<file path="config.mk">
export PLATFORM = asap7
export DESIGN_NAME = apb_gpio_bank
export DESIGN_NICKNAME = d
export VERILOG_FILES = /design/src/rtl/apb_gpio_bank.sv
export SDC_FILE = /design/constraint.sdc
export NUM_CORES = 1
export LEC_CHECK = 0
export BUFFER_PORTS_ARGS = -buffer_cell BUFx2_ASAP7_75t_R
export CORE_MARGIN = 1
export CORE_UTILIZATION = 60
export CORNER = WC
export DETAILED_ROUTE_END_ITERATION = 6
export PLACE_DENSITY = 0.95
export SETUP_SLACK_MARGIN = 20.0
export SLEW_MARGIN = 20
export SYNTH_ARGS = -nofsm -noshare
export SYNTH_HDL_FRONTEND = slang
export SYNTH_SLANG_ARGS = --single-unit
</file>
<file path="constraint.sdc">
# times in ps, capacitances in fF
create_clock -name PCLK -period 1089 [get_ports PCLK]
set_input_delay 108.9 -clock PCLK [delete_from_list [all_inputs] [get_ports PCLK]]
set_output_delay 108.9 -clock PCLK [all_outputs]
set_load 0.5 [all_outputs]
</file>
<file path="src/rtl/apb_gpio_bank.sv">
// APB GPIO bank: per-bit direction, atomic set/clear, synchronised inputs and
// edge interrupts with write-1-to-clear status, plus programmable wait states.
module apb_gpio_bank #(
    parameter int unsigned GPIO_WIDTH  = 8,
    parameter int unsigned ADDR_W      = 12,
    parameter int unsigned WAIT_STATES = 0
) (
    input  logic                  PCLK,
    input  logic                  PRESET,
    input  logic                  PSEL,
    input  logic                  PENABLE,
    input  logic                  PWRITE,
    input  logic [ADDR_W-1:0]     PADDR,
    input  logic [31:0]           PWDATA,
    input  logic [3:0]            PSTRB,
    output logic [31:0]           PRDATA,
    output logic                  PREADY,
    output logic                  PSLVERR,
    input  logic [GPIO_WIDTH-1:0] gpio_in,
    output logic [GPIO_WIDTH-1:0] gpio_out,
    output logic [GPIO_WIDTH-1:0] gpio_oe,
    output logic                  irq
);

    localparam int unsigned W     = GPIO_WIDTH;
    localparam int unsigned CNT_W = 3;
    localparam logic [CNT_W-1:0] WAIT_INIT = CNT_W'(WAIT_STATES);

    localparam logic [1:0] ST_IDLE   = 2'd0;
    localparam logic [1:0] ST_SETUP  = 2'd1;
    localparam logic [1:0] ST_ACCESS = 2'd2;

    localparam logic [2:0] REG_DOUT  = 3'd0;
    localparam logic [2:0] REG_DIR   = 3'd1;
    localparam logic [2:0] REG_DIN   = 3'd2;
    localparam logic [2:0] REG_IEN   = 3'd3;
    localparam logic [2:0] REG_ITYPE = 3'd4;
    localparam logic [2:0] REG_ISTAT = 3'd5;
    localparam logic [2:0] REG_SET   = 3'd6;
    localparam logic [2:0] REG_CLR   = 3'd7;

    logic [1:0]       state_q, state_d;
    logic [CNT_W-1:0] cnt_q, cnt_d;
    logic             pready_q, pready_d;
    logic             pslverr_q, pslverr_d;
    logic [31:0]      prdata_q, prdata_d;
    logic [W-1:0]     dout_q, dout_d;
    logic [W-1:0]     dir_q, dir_d;
    logic [W-1:0]     ien_q, ien_d;
    logic [W-1:0]     itype_q, itype_d;
    logic [W-1:0]     istat_q, istat_d;
    logic [W-1:0]     sync1_q, sync1_d;
    logic [W-1:0]     sync_q, sync_d;
    logic [W-1:0]     prev_q, prev_d;

    logic [2:0]       sel;
    logic             access_err;
    logic [31:0]      lane_mask;
    logic [W-1:0]     wbits;
    logic [W-1:0]     wen;
    logic [W-1:0]     hw_set;
    logic             commit;
    logic             final_d;
    logic [31:0]      rd_data;

    // Address decode, error detection and byte-lane masking
    always_comb begin
        sel        = PADDR[4:2];
        access_err = (|PADDR[1:0]) || (|PADDR[ADDR_W-1:5])
                   || (PWRITE && (sel == REG_DIN))
                   || (!PWRITE && ((sel == REG_SET) || (sel == REG_CLR)));
        lane_mask  = '0;
        for (int n = 0; n < 4; n++) begin
            lane_mask[8*n +: 8] = {8{PSTRB[n]}};
        end
        wbits  = W'(PWDATA & lane_mask);
        wen    = W'(lane_mask);
        hw_set = ien_q & (((sync_q & ~prev_q) & ~itype_q) | ((~sync_q & prev_q) & itype_q));
        commit = (state_q == ST_ACCESS) && (cnt_q == '0) && PWRITE && !access_err;
    end

    // Register file next state; hardware IRQ set overrides a same-cycle W1C
    always_comb begin
        dout_d  = dout_q;
        dir_d   = dir_q;
        ien_d   = ien_q;
        itype_d = itype_q;
        istat_d = istat_q | hw_set;
        sync1_d = gpio_in;
        sync_d  = sync1_q;
        prev_d  = sync_q;
        if (commit) begin
            case (sel)
                REG_DOUT:  dout_d  = (dout_q & ~wen) | wbits;
                REG_DIR:   dir_d   = (dir_q & ~wen) | wbits;
                REG_IEN:   ien_d   = (ien_q & ~wen) | wbits;
                REG_ITYPE: itype_d = (itype_q & ~wen) | wbits;
                REG_ISTAT: istat_d = (istat_q & ~wbits) | hw_set;
                REG_SET:   dout_d  = dout_q | wbits;
                REG_CLR:   dout_d  = dout_q & ~wbits;
                default:   dout_d  = dout_q;
            endcase
        end
    end

    // Read data is taken from next-state values so the registered PRDATA
    // shows the register contents of the cycle in which PREADY is high.
    always_comb begin
        case (sel)
            REG_DOUT:  rd_data = 32'(dout_d);
            REG_DIR:   rd_data = 32'(dir_d);
            REG_DIN:   rd_data = 32'(sync_d);
            REG_IEN:   rd_data = 32'(ien_d);
            REG_ITYPE: rd_data = 32'(itype_d);
            REG_ISTAT: rd_data = 32'(istat_d);
            default:   rd_data = '0;
        endcase
    end

    // APB state machine; the response flops load one cycle ahead of completion
    always_comb begin
        state_d   = state_q;
        cnt_d     = cnt_q;
        final_d   = 1'b0;
        pready_d  = 1'b0;
        pslverr_d = 1'b0;
        prdata_d  = '0;
        case (state_q)
            ST_IDLE: begin
                if (PSEL && !PENABLE) begin
                    state_d = ST_SETUP;
                    cnt_d   = WAIT_INIT;
                end
            end
            ST_SETUP: begin
                if (!PSEL) begin
                    state_d = ST_IDLE;
                end else begin
                    state_d = ST_ACCESS;
                    final_d = (cnt_q == '0);
                end
            end
            ST_ACCESS: begin
                if (cnt_q == '0) begin
                    state_d = ST_IDLE;
                end else begin
                    cnt_d   = cnt_q - CNT_W'(1);
                    final_d = (cnt_q == CNT_W'(1));
                end
            end
            default: state_d = ST_IDLE;
        endcase
        if (final_d) begin
            pready_d  = 1'b1;
            pslverr_d = access_err;
            prdata_d  = (access_err || PWRITE) ? 32'h0 : rd_data;
        end
    end

    always_ff @(posedge PCLK or posedge PRESET) begin
        if (PRESET) begin
            state_q   <= ST_IDLE;
            cnt_q     <= '0;
            pready_q  <= 1'b0;
            pslverr_q <= 1'b0;
            prdata_q  <= '0;
            dout_q    <= '0;
            dir_q     <= '0;
            ien_q     <= '0;
            itype_q   <= '0;
            istat_q   <= '0;
            sync1_q   <= '0;
            sync_q    <= '0;
            prev_q    <= '0;
        end else begin
            state_q   <= state_d;
            cnt_q     <= cnt_d;
            pready_q  <= pready_d;
            pslverr_q <= pslverr_d;
            prdata_q  <= prdata_d;
            dout_q    <= dout_d;
            dir_q     <= dir_d;
            ien_q     <= ien_d;
            itype_q   <= itype_d;
            istat_q   <= istat_d;
            sync1_q   <= sync1_d;
            sync_q    <= sync_d;
            prev_q    <= prev_d;
        end
    end

    assign PREADY   = pready_q;
    assign PSLVERR  = pslverr_q;
    assign PRDATA   = prdata_q;
    assign gpio_out = dout_q;
    assign gpio_oe  = dir_q;
    assign irq      = |(istat_q & ien_q);

endmodule

</file>
==> metrics.txt, run 1 <==
run status=finished, final reports clean; final RePlAce weighted congestion=between 0.5 and 0.6; Max IR drop VDD=0.908 mV; final setup TNS=0 ps; first-pass GRT wire length=around 2.3 mm; synth top area cells=DFFASRHQNx1 (43%), NAND2x1 (6.1%), OR3x1 (5.6%), OA21x2 (5.5%), AO21x1 (4.6%); routed len/inst=2.02 um; crit-path cells=INVx1 -> AND4x1 -> AND5x1 -> NAND2x1 -> NAND2x1 -> OA21x2; post-synthesis cell type count=29; GRT Total Usage=0.110; FF+latch count, synth=79; Hold-fix buffers, CTS=0; # DRC=0; overall power=between 0.1 and 0.15 mW; ant diodes=0; Max Cap Viol=0; drt pass-1 iters=4; PnR worst setup slack=just over 500 ps; Slew Limit Fails=0; worst path required time=between 1000 and 1500 ps; M4 Track Usage GR=0.0330; Vias/cell=7.25; M2 Usage GRT=0.241; initial core utilization=0.614; synthesis-to-finish area growth=14.6%; Synth Instances=roughly 510; CP Max Fanout=12; global routing's busiest layer=M2; largest net degree at the start of global routing=54; worst skew pair latency=94 ps; DP Worst Slack=443 ps; Tightest Pin Transition=229 ps; M4 Wirelength=216 um; share of cells above drive strength 1=0.269; slowest CP cell=AND5x1; dpl hpwl=between 1 and 1.5 mm; drt first-iter violations=approximately 210; Detail Route Antenna Nets=0; vias in the first global route=4753; total grt overflow=0; post_cts resized=0; register area share after synthesis=0.433; Fin Hold WS=around 11 ps; power density over the cells=roughly 1500 nW/um^2; crit path time final=570 ps; final WL=1.45 mm; I/O Buffers=60; Worst Path Arrival=635 ps; Max-slew headroom=0.284; # setup viols final=0; vias=5198; M3 routed WL=716 um; Hold WC Path Type=primary input to flop; floorplan die width=12.7 um; Reg clk slew, reported paths=36 ps; kind of critical path=flop to flop; Post-Synthesis Cell Area=around 69 um^2; Ys Warns=1; final hold vios=0; fin crit share=0.523; Synth area leader=DFFASRHQNx1; WL M2=around 430 um; CTS tree=done; CP endpoint kind=flop; CORE AREA=113 um^2; H-tree depth=3; Yosys top cell area share=0.433; Finished Cell Area=79.2 um^2; area of the multi-input gates=32.2 um^2; achievable frequency=1750 MHz; number of buffers created by CTS=9; syn_area_per_cell=0.136 um^2; final net count=slightly below 700; Die H=12.7 um; register area=29.9 um^2; placed cell area=76.4 um^2; M3 usage=0.216; clk buf depth=2; Setup Buffers After CTS=0; clock skew=between 5 and 6 ps; P_leak=804 nW; CTS Root Cell=BUFx4; Ports=112; unrepaired setup endpoints after global routing=false; Critical Path Max Stage Delay=130 ps; Startpoint Class=flop; Filler Cell Count=536; Clock Sinks=between 70 and 80; crit-path most repeated cell=NAND2x1; Rows=39; die area=162 um^2
==> report_power, final <==
| part | leakage [nW] | total [mW] | internal (mW) | switching [mW] |
|---|---|---|---|---|
| Sequential | 200 | 0.0520 | 0.0511 | 0.000678 |
| Combinational | 564 | 0.0180 | 0.00678 | 0.0106 |
| Clock | 40.8 | 0.0521 | 0.0302 | 0.0219 |
==> critical path, delay by kind of cell (launching register included) <==
family	cells	cell delay, ps
AOI/OAI and AO/OA	1	37
and+or+nand+nor	4	332
buffers and inverters	1	43
DFF	1	125
==> cell type report <==
cell class                      count  area share
Inverter                           68      0.0379
Tap cell                           78      0.0287
Sequential cell                    79       0.378
Multi-Input combinational cell    309       0.406
Clock buffer                       16      0.0282
Tie cell                          103      0.0569
Timing Repair Buffer               64      0.0644
==> worst paths after layout <==
path	from	endpoint	slack, ps	depth (start not counted)
min in group asynchronous	PRESET	prev_d[1]$_DFF_PP0_	18	2
min	gpio_in[7]	sync1_q[7]$_DFF_PP0_	11	1
max	state_q[1]$_DFFE_PP0P_	ien_q[3]$_DFF_PP0_	519	6
min reg2reg	sync1_q[7]$_DFF_PP0_	prev_d[7]$_DFF_PP0_	71	1
max reg2reg	state_q[1]$_DFFE_PP0P_	ien_q[3]$_DFF_PP0_	519	6
max in group asynchronous	PRESET	PRDATA[6]$_DFF_PP0_	935	3
==> registers in the layout (all words and copies together), names as in the netlist <==
name and cells:
state_q 2, prev_q 8, PSLVERR 1, prev_d 8
sync1_q 8, ien_q 8, cnt_q 3, istat_q 8
PRDATA 8, PREADY 1, gpio_out 8, itype_q 8
gpio_oe 8
==> Yosys cell counts <==
cell type     n
TIELOx1       1
OR4x1         6
NOR2x1       14
AO32x1        8
TIEHIx1       1
OA211x2      19
BUFx2        41
AO21x1       36
OR5x1         1
AO221x1      12
BUFx6f        3
NAND3x1       4
AO31x2        1
INVx1        68
AND5x1        3
DFFASRHQNx1  79
AND2x2       19
AND3x1       10
OAI21x1       2
OA31x2        8
OAI22x1      13
AOI21x1       9
AND4x1        4
OR2x2         7
BUFx3         6
OA21x2       37
NAND2x1      48
NOR3x1        4
OR3x1        44
==> logic make-up after synthesis <==
kind of cell / count (synthesis) / synth area share
compound gates: 145 / 0.246
buf+inv: 118 / 0.100
flops: 79 / 0.433
other cells: 2 / 0.00127
simple gates: 164 / 0.220
==> cell usage in the layout, fill, tap and decap left out, types with 6 or more instances in the layout <==
master,Yosys,routed
BUFx4,0,9
OR4x1,6,6
TIELOx1,1,24
OA21x2,37,37
OR3x1,44,44
BUFx2,41,62
AND2x2,19,19
OA31x2,8,8
NOR2x1,14,14
AOI21x1,9,9
OAI22x1,13,13
DFFASRHQNx1,79,79
OA211x2,19,19
AO32x1,8,8
AO221x1,12,12
INVx1,68,67
AND3x1,10,10
AO21x1,36,36
NAND2x1,48,48
OR2x2,7,7
TIEHIx1,1,79
==> through the flow <==
stage | util | cells
after floorplan | - | 609
after global placement | 0.679 | 699
final | 0.704 | 717
after detailed placement | 0.679 | 699
after global routing | 0.704 | 717
after CTS | 0.699 | 715
==> metal layers <==
layer / up-vias / part of all wire
M7: - / 0
M6: 0 / 0
M5: 0 / 0.058
M4: 89 / 0.15
M3: 496 / 0.50
M2: 2737 / 0.30
M1: 1876 / -
No activity file was read; power rests on OpenSTA's default activity.
==> inputs of run 2 (changes only) <==
--- a/config.mk
+++ b/config.mk
@@ -5,12 +5,13 @@
 export SDC_FILE = /design/constraint.sdc
 export NUM_CORES = 1
 export LEC_CHECK = 0
+export ABC_AREA = 1
 export BUFFER_PORTS_ARGS = -buffer_cell BUFx2_ASAP7_75t_R
 export CORE_MARGIN = 1
-export CORE_UTILIZATION = 60
+export CORE_UTILIZATION = 58
 export CORNER = WC
 export DETAILED_ROUTE_END_ITERATION = 6
-export PLACE_DENSITY = 0.95
+export PLACE_DENSITY = 0.93
 export SETUP_SLACK_MARGIN = 20.0
 export SLEW_MARGIN = 20
 export SYNTH_ARGS = -nofsm -noshare
==> constraint.sdc (replaced) <==
# times in ps, capacitances in fF
create_clock -name PCLK -period 567 [get_ports PCLK]
set_input_delay 56.7 -clock PCLK [delete_from_list [all_inputs] [get_ports PCLK]]
set_output_delay 56.7 -clock PCLK [all_outputs]
set_load 0.5 [all_outputs]
==> run 2 against run 1 <==
  * Global-route usage shrank 0.14 points
  * Register-to-register slack worse by 470 ps
  * Maximum frequency increased by 9.6%
  * Combinational power rose to 2.7 times the previous value
  * Cell count is 25% higher
  * Largest cell class unchanged
==> metrics.txt, run 2 <==
run status=finished, final reports clean (unchanged); Setup Buffers After CTS=0 (unchanged); clk buf depth=2 (unchanged); crit path time final=520 ps (was 570 ps); achievable frequency=1920 MHz (was 1750 MHz); syn_area_per_cell=0.128 um^2 (was 0.136 um^2); final net count=869 (was 695); synthesis-to-finish area growth=14.6% (about the same); Fin Hold WS=6.08 ps (was 10.9 ps); PnR worst setup slack=47.1 ps (was 519 ps); DP Worst Slack=56.0 ps (was 443 ps); Filler Cell Count=710 (was 536); Rows=43 (was 39); total grt overflow=0 (unchanged); Hold WC Path Type=primary input to flop (unchanged); worst skew pair latency=95 ps (was 94 ps); Yosys top cell area share=0.363 (was 0.433); worst reg2reg path depth=9 (was 6); reg-to-reg critical path endpoint=PRDATA[4]$_DFF_PP0_ (was ien_q[3]$_DFF_PP0_); CTS tree=done (unchanged); H-tree depth=3 (unchanged); Hold EP=state_q[0]$_DFFE_PP0P_ (was sync1_q[7]$_DFF_PP0_); commonest non-fill, non-tap cell in the layout=INVx1; FF+latch count, synth=79 (unchanged); top cells by count, synth=INVx1 (110), AOI21x1 (80), DFFASRHQNx1 (79), OAI21x1 (71), NAND2x1 (57) (was DFFASRHQNx1 (79), INVx1 (68), NAND2x1 (48), OR3x1 (44), BUFx2 (41)); register area share after synthesis=0.363 (was 0.433); Tightest Pin Transition=198 ps (was 229 ps); Startpoint Class=flop (unchanged); Ys Warns=1 (unchanged); initial core utilization=0.598 (was 0.614); Reg clk slew, reported paths=34 ps (was 36 ps); final setup TNS=0 ps (unchanged); I/O Buffers=60 (unchanged); M3 routed WL=841 um (was 716 um); Max IR drop VDD=1.16 mV (was 0.908 mV); Worst Path Arrival=579 ps (was 635 ps); ant diodes=0 (unchanged); share of cells above drive strength 1=0.194 (was 0.269); hold path depth=4 (was 1); CORE AREA=138 um^2 (was 113 um^2); r2r setup slk=47 ps (was 519 ps); routed len/inst=1.85 um (was 2.02 um); number of buffers created by CTS=9 (unchanged); drt first-iter violations=94 (was 213); Die H=13.9 um (was 12.7 um); Most used DFF post-synth=DFFASRHQNx1 (unchanged); worst r2r src=cnt_q[0]$_DFFE_PP0P_ (was state_q[1]$_DFFE_PP0P_); CTS Root Cell=BUFx4 (unchanged); final RePlAce weighted congestion=0.589 (was 0.582); Ports=112 (unchanged); CP endpoint kind=flop (unchanged); Final Util=0.686 (was 0.704); Worst Hold Launch=PSEL (was gpio_in[7]); Slew Limit Fails=0 (unchanged); kind of critical path=flop to flop (unchanged); Synth area leader=DFFASRHQNx1 (unchanged); Synth Instances=645 (was 508); Max Cap Viol=0 (unchanged); Async S/R FF share, synth=1.00 (unchanged); # DRC=0 (unchanged); clock skew=7.11 ps (was 5.97 ps); first-pass GRT wire length=2.69 mm (was 2.27 mm); floorplan die width=13.9 um (was 12.7 um); Detail Route Antenna Nets=0 (unchanged); final WL=1.66 mm (was 1.45 mm); vias=5958 (was 5198); WL M2=533 um (was 428 um); die area=194 um^2 (was 162 um^2); CP Max Fanout=7 (was 12); post-synthesis cell type count=30 (was 29); power density over the cells=2380 nW/um^2 (was 1540 nW/um^2); synth top area cells=DFFASRHQNx1 (36%), AOI21x1 (11%), OAI21x1 (10%), NAND2x1 (6.0%), INVx1 (5.8%) (was DFFASRHQNx1 (43%), NAND2x1 (6.1%), OR3x1 (5.6%), OA21x2 (5.5%), AO21x1 (4.6%)); largest net degree at the start of global routing=44 (was 54); top-count cell post-synth=INVx1 (was DFFASRHQNx1); Max-slew headroom=0.380 (was 0.284); Post-Synthesis Cell Area=82.5 um^2 (was 69.1 um^2); unrepaired setup endpoints after global routing=false (unchanged); placed insts=866 (was 699); fin crit share=0.917 (was 0.523); dpl hpwl=1.27 mm (was 1.06 mm); Clock Sinks=79 (unchanged); vias in the first global route=5563 (was 4753); drt pass-1 iters=3 (was 4); final hold vios=0 (unchanged); P_leak=946 nW (was 804 nW); M4 Wirelength=245 um (was 216 um); Vias/cell=6.64 (was 7.25); leading cell types in the layout, fill and taps excluded=INVx1 (109), BUFx2 (90), AOI21x1 (80), DFFASRHQNx1 (79), TIEHIx1 (79) (was DFFASRHQNx1 (79), TIEHIx1 (79), INVx1 (67), BUFx2 (62), NAND2x1 (48)); # setup viols final=0 (unchanged); GRT Total Usage=0.108 (was 0.110); worst path required time=626 ps (was 1154 ps); Post-Layout Cell Count=897 (was 717)
==> run 2: cell count changes in the layout (fill, tap and decap cells not counted), sizes merged, moves of 21 or more <==
cell,previous run,this run
OA21,37,10
BUF,80,113
NOR2,14,56
NAND3,4,25
AOI21,9,80
OR3,44,0
OAI21,2,71
INV,68,114
==> run 2: worst max path at each step <==
| stage | from | end | slack, ps | cells past startpoint |
|---|---|---|---|---|
| after CTS | cnt_q[0]$_DFFE_PP0P_ | PRDATA[4]$_DFF_PP0_ | 51 | 9 |
| final | cnt_q[0]$_DFFE_PP0P_ | PRDATA[4]$_DFF_PP0_ | 47 | 9 |
| after global placement | cnt_q[0]$_DFFE_PP0P_ | PRDATA[5]$_DFF_PP0_ | 63 | 9 |
| after floorplan | cnt_q[0]$_DFFE_PP0P_ | PRDATA[7]$_DFF_PP0_ | 98 | 10 |
| after global routing | cnt_q[0]$_DFFE_PP0P_ | PRDATA[4]$_DFF_PP0_ | 32 | 9 |
| after detailed placement | cnt_q[0]$_DFFE_PP0P_ | PRDATA[5]$_DFF_PP0_ | 56 | 9 |
==> run 2: stage by stage <==
stage | cell area [um^2] | power (mW)
floorplan | 86.9 | 0.138
global placement | 91.7 | 0.143
detailed placement | 91.7 | 0.144
CTS | 94.6 | 0.225
global route | 94.6 | 0.232
finish | 94.6 | 0.225
==> run 2: layout make-up <==
type                    instances  area (um^2)  area share
multi-input cells             402         43.3       0.458
inverters                     114         5.12      0.0541
well taps                      86         2.51      0.0265
tie cells                     103         4.51      0.0476
clock buffers                  14         1.62      0.0171
repair buffers                 99         7.58      0.0802
flip-flops and latches         79         29.9       0.317
==> run 2: metal layers <==
| metal | GRT usage | share of wire | up-vias |
|---|---|---|---|
| M7 | 0 | 0 | - |
| M6 | 0 | 0 | 0 |
| M5 | 0.0253 | 0.023 | 0 |
| M4 | 0.0343 | 0.15 | 60 |
| M3 | 0.223 | 0.51 | 481 |
| M2 | 0.247 | 0.32 | 3150 |
| M1 | - | - | 2267 |
==> run 2: worst max-delay path, stage by stage (launching register included) <==
cell and delay (ps):
DFFASRHQNx1 111, AND3x1 61, AND3x1 68, INVx3 23
NOR2x2 47, BUFx3 63, OAI21x1 33, AOI21x1 25
NOR2x1 29, AOI21x1 19
==> run 2: cells by family after synthesis <==
family                 count (synthesis)  synth area share
flip-flops                            79             0.363
AO/OA/AOI/OAI                        206             0.277
AND/OR/NAND/NOR                      196             0.248
other                                  2           0.00106
buffers and inverters                162             0.111
==> run 2: what timing repair did <==
item | in CTS | in global routing
endpoints found under the setup margin | 0 | 0
hold endpoints to repair | 9 | 0
hold buffers | 17 | 0
resized for setup | 0 | 0
==> run 2: where the power goes <==
group | switching (mW) | internal, mW
Combinational | 0.0313 | 0.0156
Clock | 0.0413 | 0.0400
Sequential | 0.00293 | 0.0927
==> inputs of run 3 (changes only) <==
--- a/config.mk
+++ b/config.mk
@@ -8,10 +8,10 @@
 export ABC_AREA = 1
 export BUFFER_PORTS_ARGS = -buffer_cell BUFx2_ASAP7_75t_R
 export CORE_MARGIN = 1
-export CORE_UTILIZATION = 58
+export CORE_UTILIZATION = 35
 export CORNER = WC
 export DETAILED_ROUTE_END_ITERATION = 6
-export PLACE_DENSITY = 0.93
+export PLACE_DENSITY = 0.66
 export SETUP_SLACK_MARGIN = 20.0
 export SLEW_MARGIN = 20
 export SYNTH_ARGS = -nofsm -noshare
==> run 3 against run 2 <==
  * Sequential cell count unchanged
  * Cell count increased by 3.2%
  * Sequential share of layout area decreased by 0.34 points
  * Cell area increased by 1.1%
  * Core utilization decreased by 27 points
  * Routed wire length increased by 8.0%
  * Die area increased by 55%
  * Largest cell class unchanged
  * Combinational power about the same
  * Global-route usage decreased by 3.4 points
==> metrics.txt, run 3 (synthesized netlist as in run 2, its figures left out) <==
vias=5988 (was 5958); Sequential Power Share=0.405 (was 0.426); floorplan die width=17.4 um (was 13.9 um); leading cell types in the layout, fill and taps excluded=INVx1 (109), BUFx2 (92), AOI21x1 (80), DFFASRHQNx1 (79), TIEHIx1 (79) (was INVx1 (109), BUFx2 (90), AOI21x1 (80), DFFASRHQNx1 (79), TIEHIx1 (79)); worst skew pair latency=96 ps (was 95 ps); Worst Path Arrival=568 ps (was 579 ps); initial core utilization=0.357 (was 0.598); Slew Limit Fails=0 (unchanged); Tightest Pin Transition=217 ps (was 198 ps); final net count=870 (was 869); run status=finished, final reports clean (unchanged); dpl hpwl=1.39 mm (was 1.27 mm); ant diodes=0 (unchanged); Filler Cell Count=1241 (was 710); final WL=1.79 mm (was 1.66 mm); Startpoint Class=flop (unchanged); share of cells above drive strength 1=0.197 (was 0.194); number of buffers created by CTS=9 (unchanged); final hold vios=0 (unchanged); final setup TNS=0 ps (unchanged); kind of critical path=flop to flop (unchanged); Fin Hold WS=6.11 ps (was 6.08 ps); Vias/cell=6.47 (was 6.64); first-pass GRT wire length=2.81 mm (was 2.69 mm); Max Cap Viol=0 (unchanged); die area=301 um^2 (was 194 um^2); placed insts=891 (was 866); power density over the cells=2470 nW/um^2 (was 2380 nW/um^2); CORE AREA=231 um^2 (was 138 um^2); Detail Route Antenna Nets=0 (unchanged); post_cts resized=0 (unchanged); Sw Ratio=0.341 (was 0.336); largest net degree at the start of global routing=45 (was 44); Internal Power=0.155 mW (was 0.148 mW); CTS Root Cell=BUFx4 (unchanged); Max-slew headroom=0.321 (was 0.380); Final Util=0.414 (was 0.686); crit path time final=510 ps (was 520 ps); Setup Buffers After CTS=0 (unchanged); Hold-fix buffers, CTS=18 (was 17); final RePlAce weighted congestion=0.572 (was 0.589); # setup viols final=0 (unchanged); H-tree depth=3 (unchanged); CTS tree=done (unchanged); combinational share of power=0.204 (was 0.212); routed len/inst=1.93 um (was 1.85 um); vias in the first global route=5472 (was 5563); clk buf depth=2 (unchanged); I/O Buffers=60 (unchanged); fin crit share=0.899 (was 0.917); achievable frequency=1960 MHz (was 1920 MHz); Reg clk slew, reported paths=39 ps (was 34 ps); Rows=56 (was 43); clock power share=0.391 (was 0.362); drt first-iter violations=78 (was 94); GRT Total Usage=0.0739 (was 0.108); worst path required time=625 ps (was 626 ps); Die H=17.4 um (was 13.9 um); Ports=112 (unchanged); Clock Sinks=79 (unchanged); clock skew=7.43 ps (was 7.11 ps); CP Max Fanout=23 (was 7); P_leak=946 nW (about the same); CP endpoint kind=flop (unchanged); unrepaired setup endpoints after global routing=false (unchanged); r2r setup slk=57 ps (was 47 ps); Psw=0.0804 mW (was 0.0756 mW); Max IR drop VDD=1.12 mV (was 1.16 mV); Post-Layout Cell Count=926 (was 897); # DRC=0 (unchanged); commonest non-fill, non-tap cell in the layout=INVx1 (unchanged); Hold WC Path Type=primary input to flop (unchanged); drt pass-1 iters=6 (was 3); total grt overflow=0 (unchanged); synthesis-to-finish area growth=15.9% (was 14.6%)
[run 3: cell types whose count changed in the layout (fill, tap and decap cells not counted), sizes merged]
cell | before | now
INV | 114 | 117
[run 3: power by group through the flow]
stage | Sequential [mW] | Combinational, mW | Clock, mW
after global routing | 0.0958 | 0.0510 | 0.0982
after detailed placement | 0.0984 | 0.0462 | 0
after global placement | 0.0983 | 0.0459 | 0
final | 0.0956 | 0.0480 | 0.0923
after CTS | 0.0957 | 0.0479 | 0.0942
after floorplan | 0.0983 | 0.0392 | 0
[run 3: path summary, 6_finish.rpt]
check | start | end | cells after the start
min reg2reg | sync1_q[2]$_DFF_PP0_ | prev_d[2]$_DFF_PP0_ | 1
max reg2reg | cnt_q[0]$_DFFE_PP0P_ | PRDATA[4]$_DFF_PP0_ | 9
max in group asynchronous | PRESET | PRDATA[3]$_DFF_PP0_ | 3
max | cnt_q[0]$_DFFE_PP0P_ | PRDATA[4]$_DFF_PP0_ | 9
min | PWDATA[5] | gpio_oe[5]$_DFF_PP0_ | 3
min in group asynchronous | PRESET | PRDATA[4]$_DFF_PP0_ | 2
[run 3: layout make-up]
| type | instances | area [um^2] | area share |
|---|---|---|---|
| clock buffers | 13 | 1.71 | 0.0178 |
| repair buffers | 100 | 7.52 | 0.0787 |
| tie cells | 103 | 4.51 | 0.0471 |
| well taps | 112 | 3.27 | 0.0342 |
| inverters | 114 | 5.12 | 0.0535 |
| flip-flops and latches | 79 | 29.9 | 0.313 |
| multi-input cells | 402 | 43.3 | 0.453 |
| clock inverters | 3 | 0.248 | 0.00259 |
[run 3: per-layer routing]
metal / global-route usage / routed length, um
M3: 0.143 / 860
M6: 0 / 0
M4: 0.0226 / 164
M2: 0.178 / 713
M7: 0 / 0
M5: 0.0195 / 52
[run 3: per-stage QoR]
| stage | total power [mW] | setup slack [ps] | instance area (um^2) |
|---|---|---|---|
| finish | 0.236 | 57.0 | 95.6 |
| global route | 0.245 | 43.6 | 95.6 |
| CTS | 0.238 | 63.5 | 95.5 |
| detailed placement | 0.145 | 51.5 | 92.3 |
| global placement | 0.144 | 54.2 | 92.3 |
| floorplan | 0.138 | 97.6 | 86.9 |
[run 3: critical path, cell delays in order (launching register included)]
cell         delay, ps
DFFASRHQNx1        112
AND3x1              60
AND3x1              70
INVx3               24
NOR2x2              20
BUFx6f              49
NAND3x1             35
AOI21x1             36
NOR2x1              31
AOI21x1             22
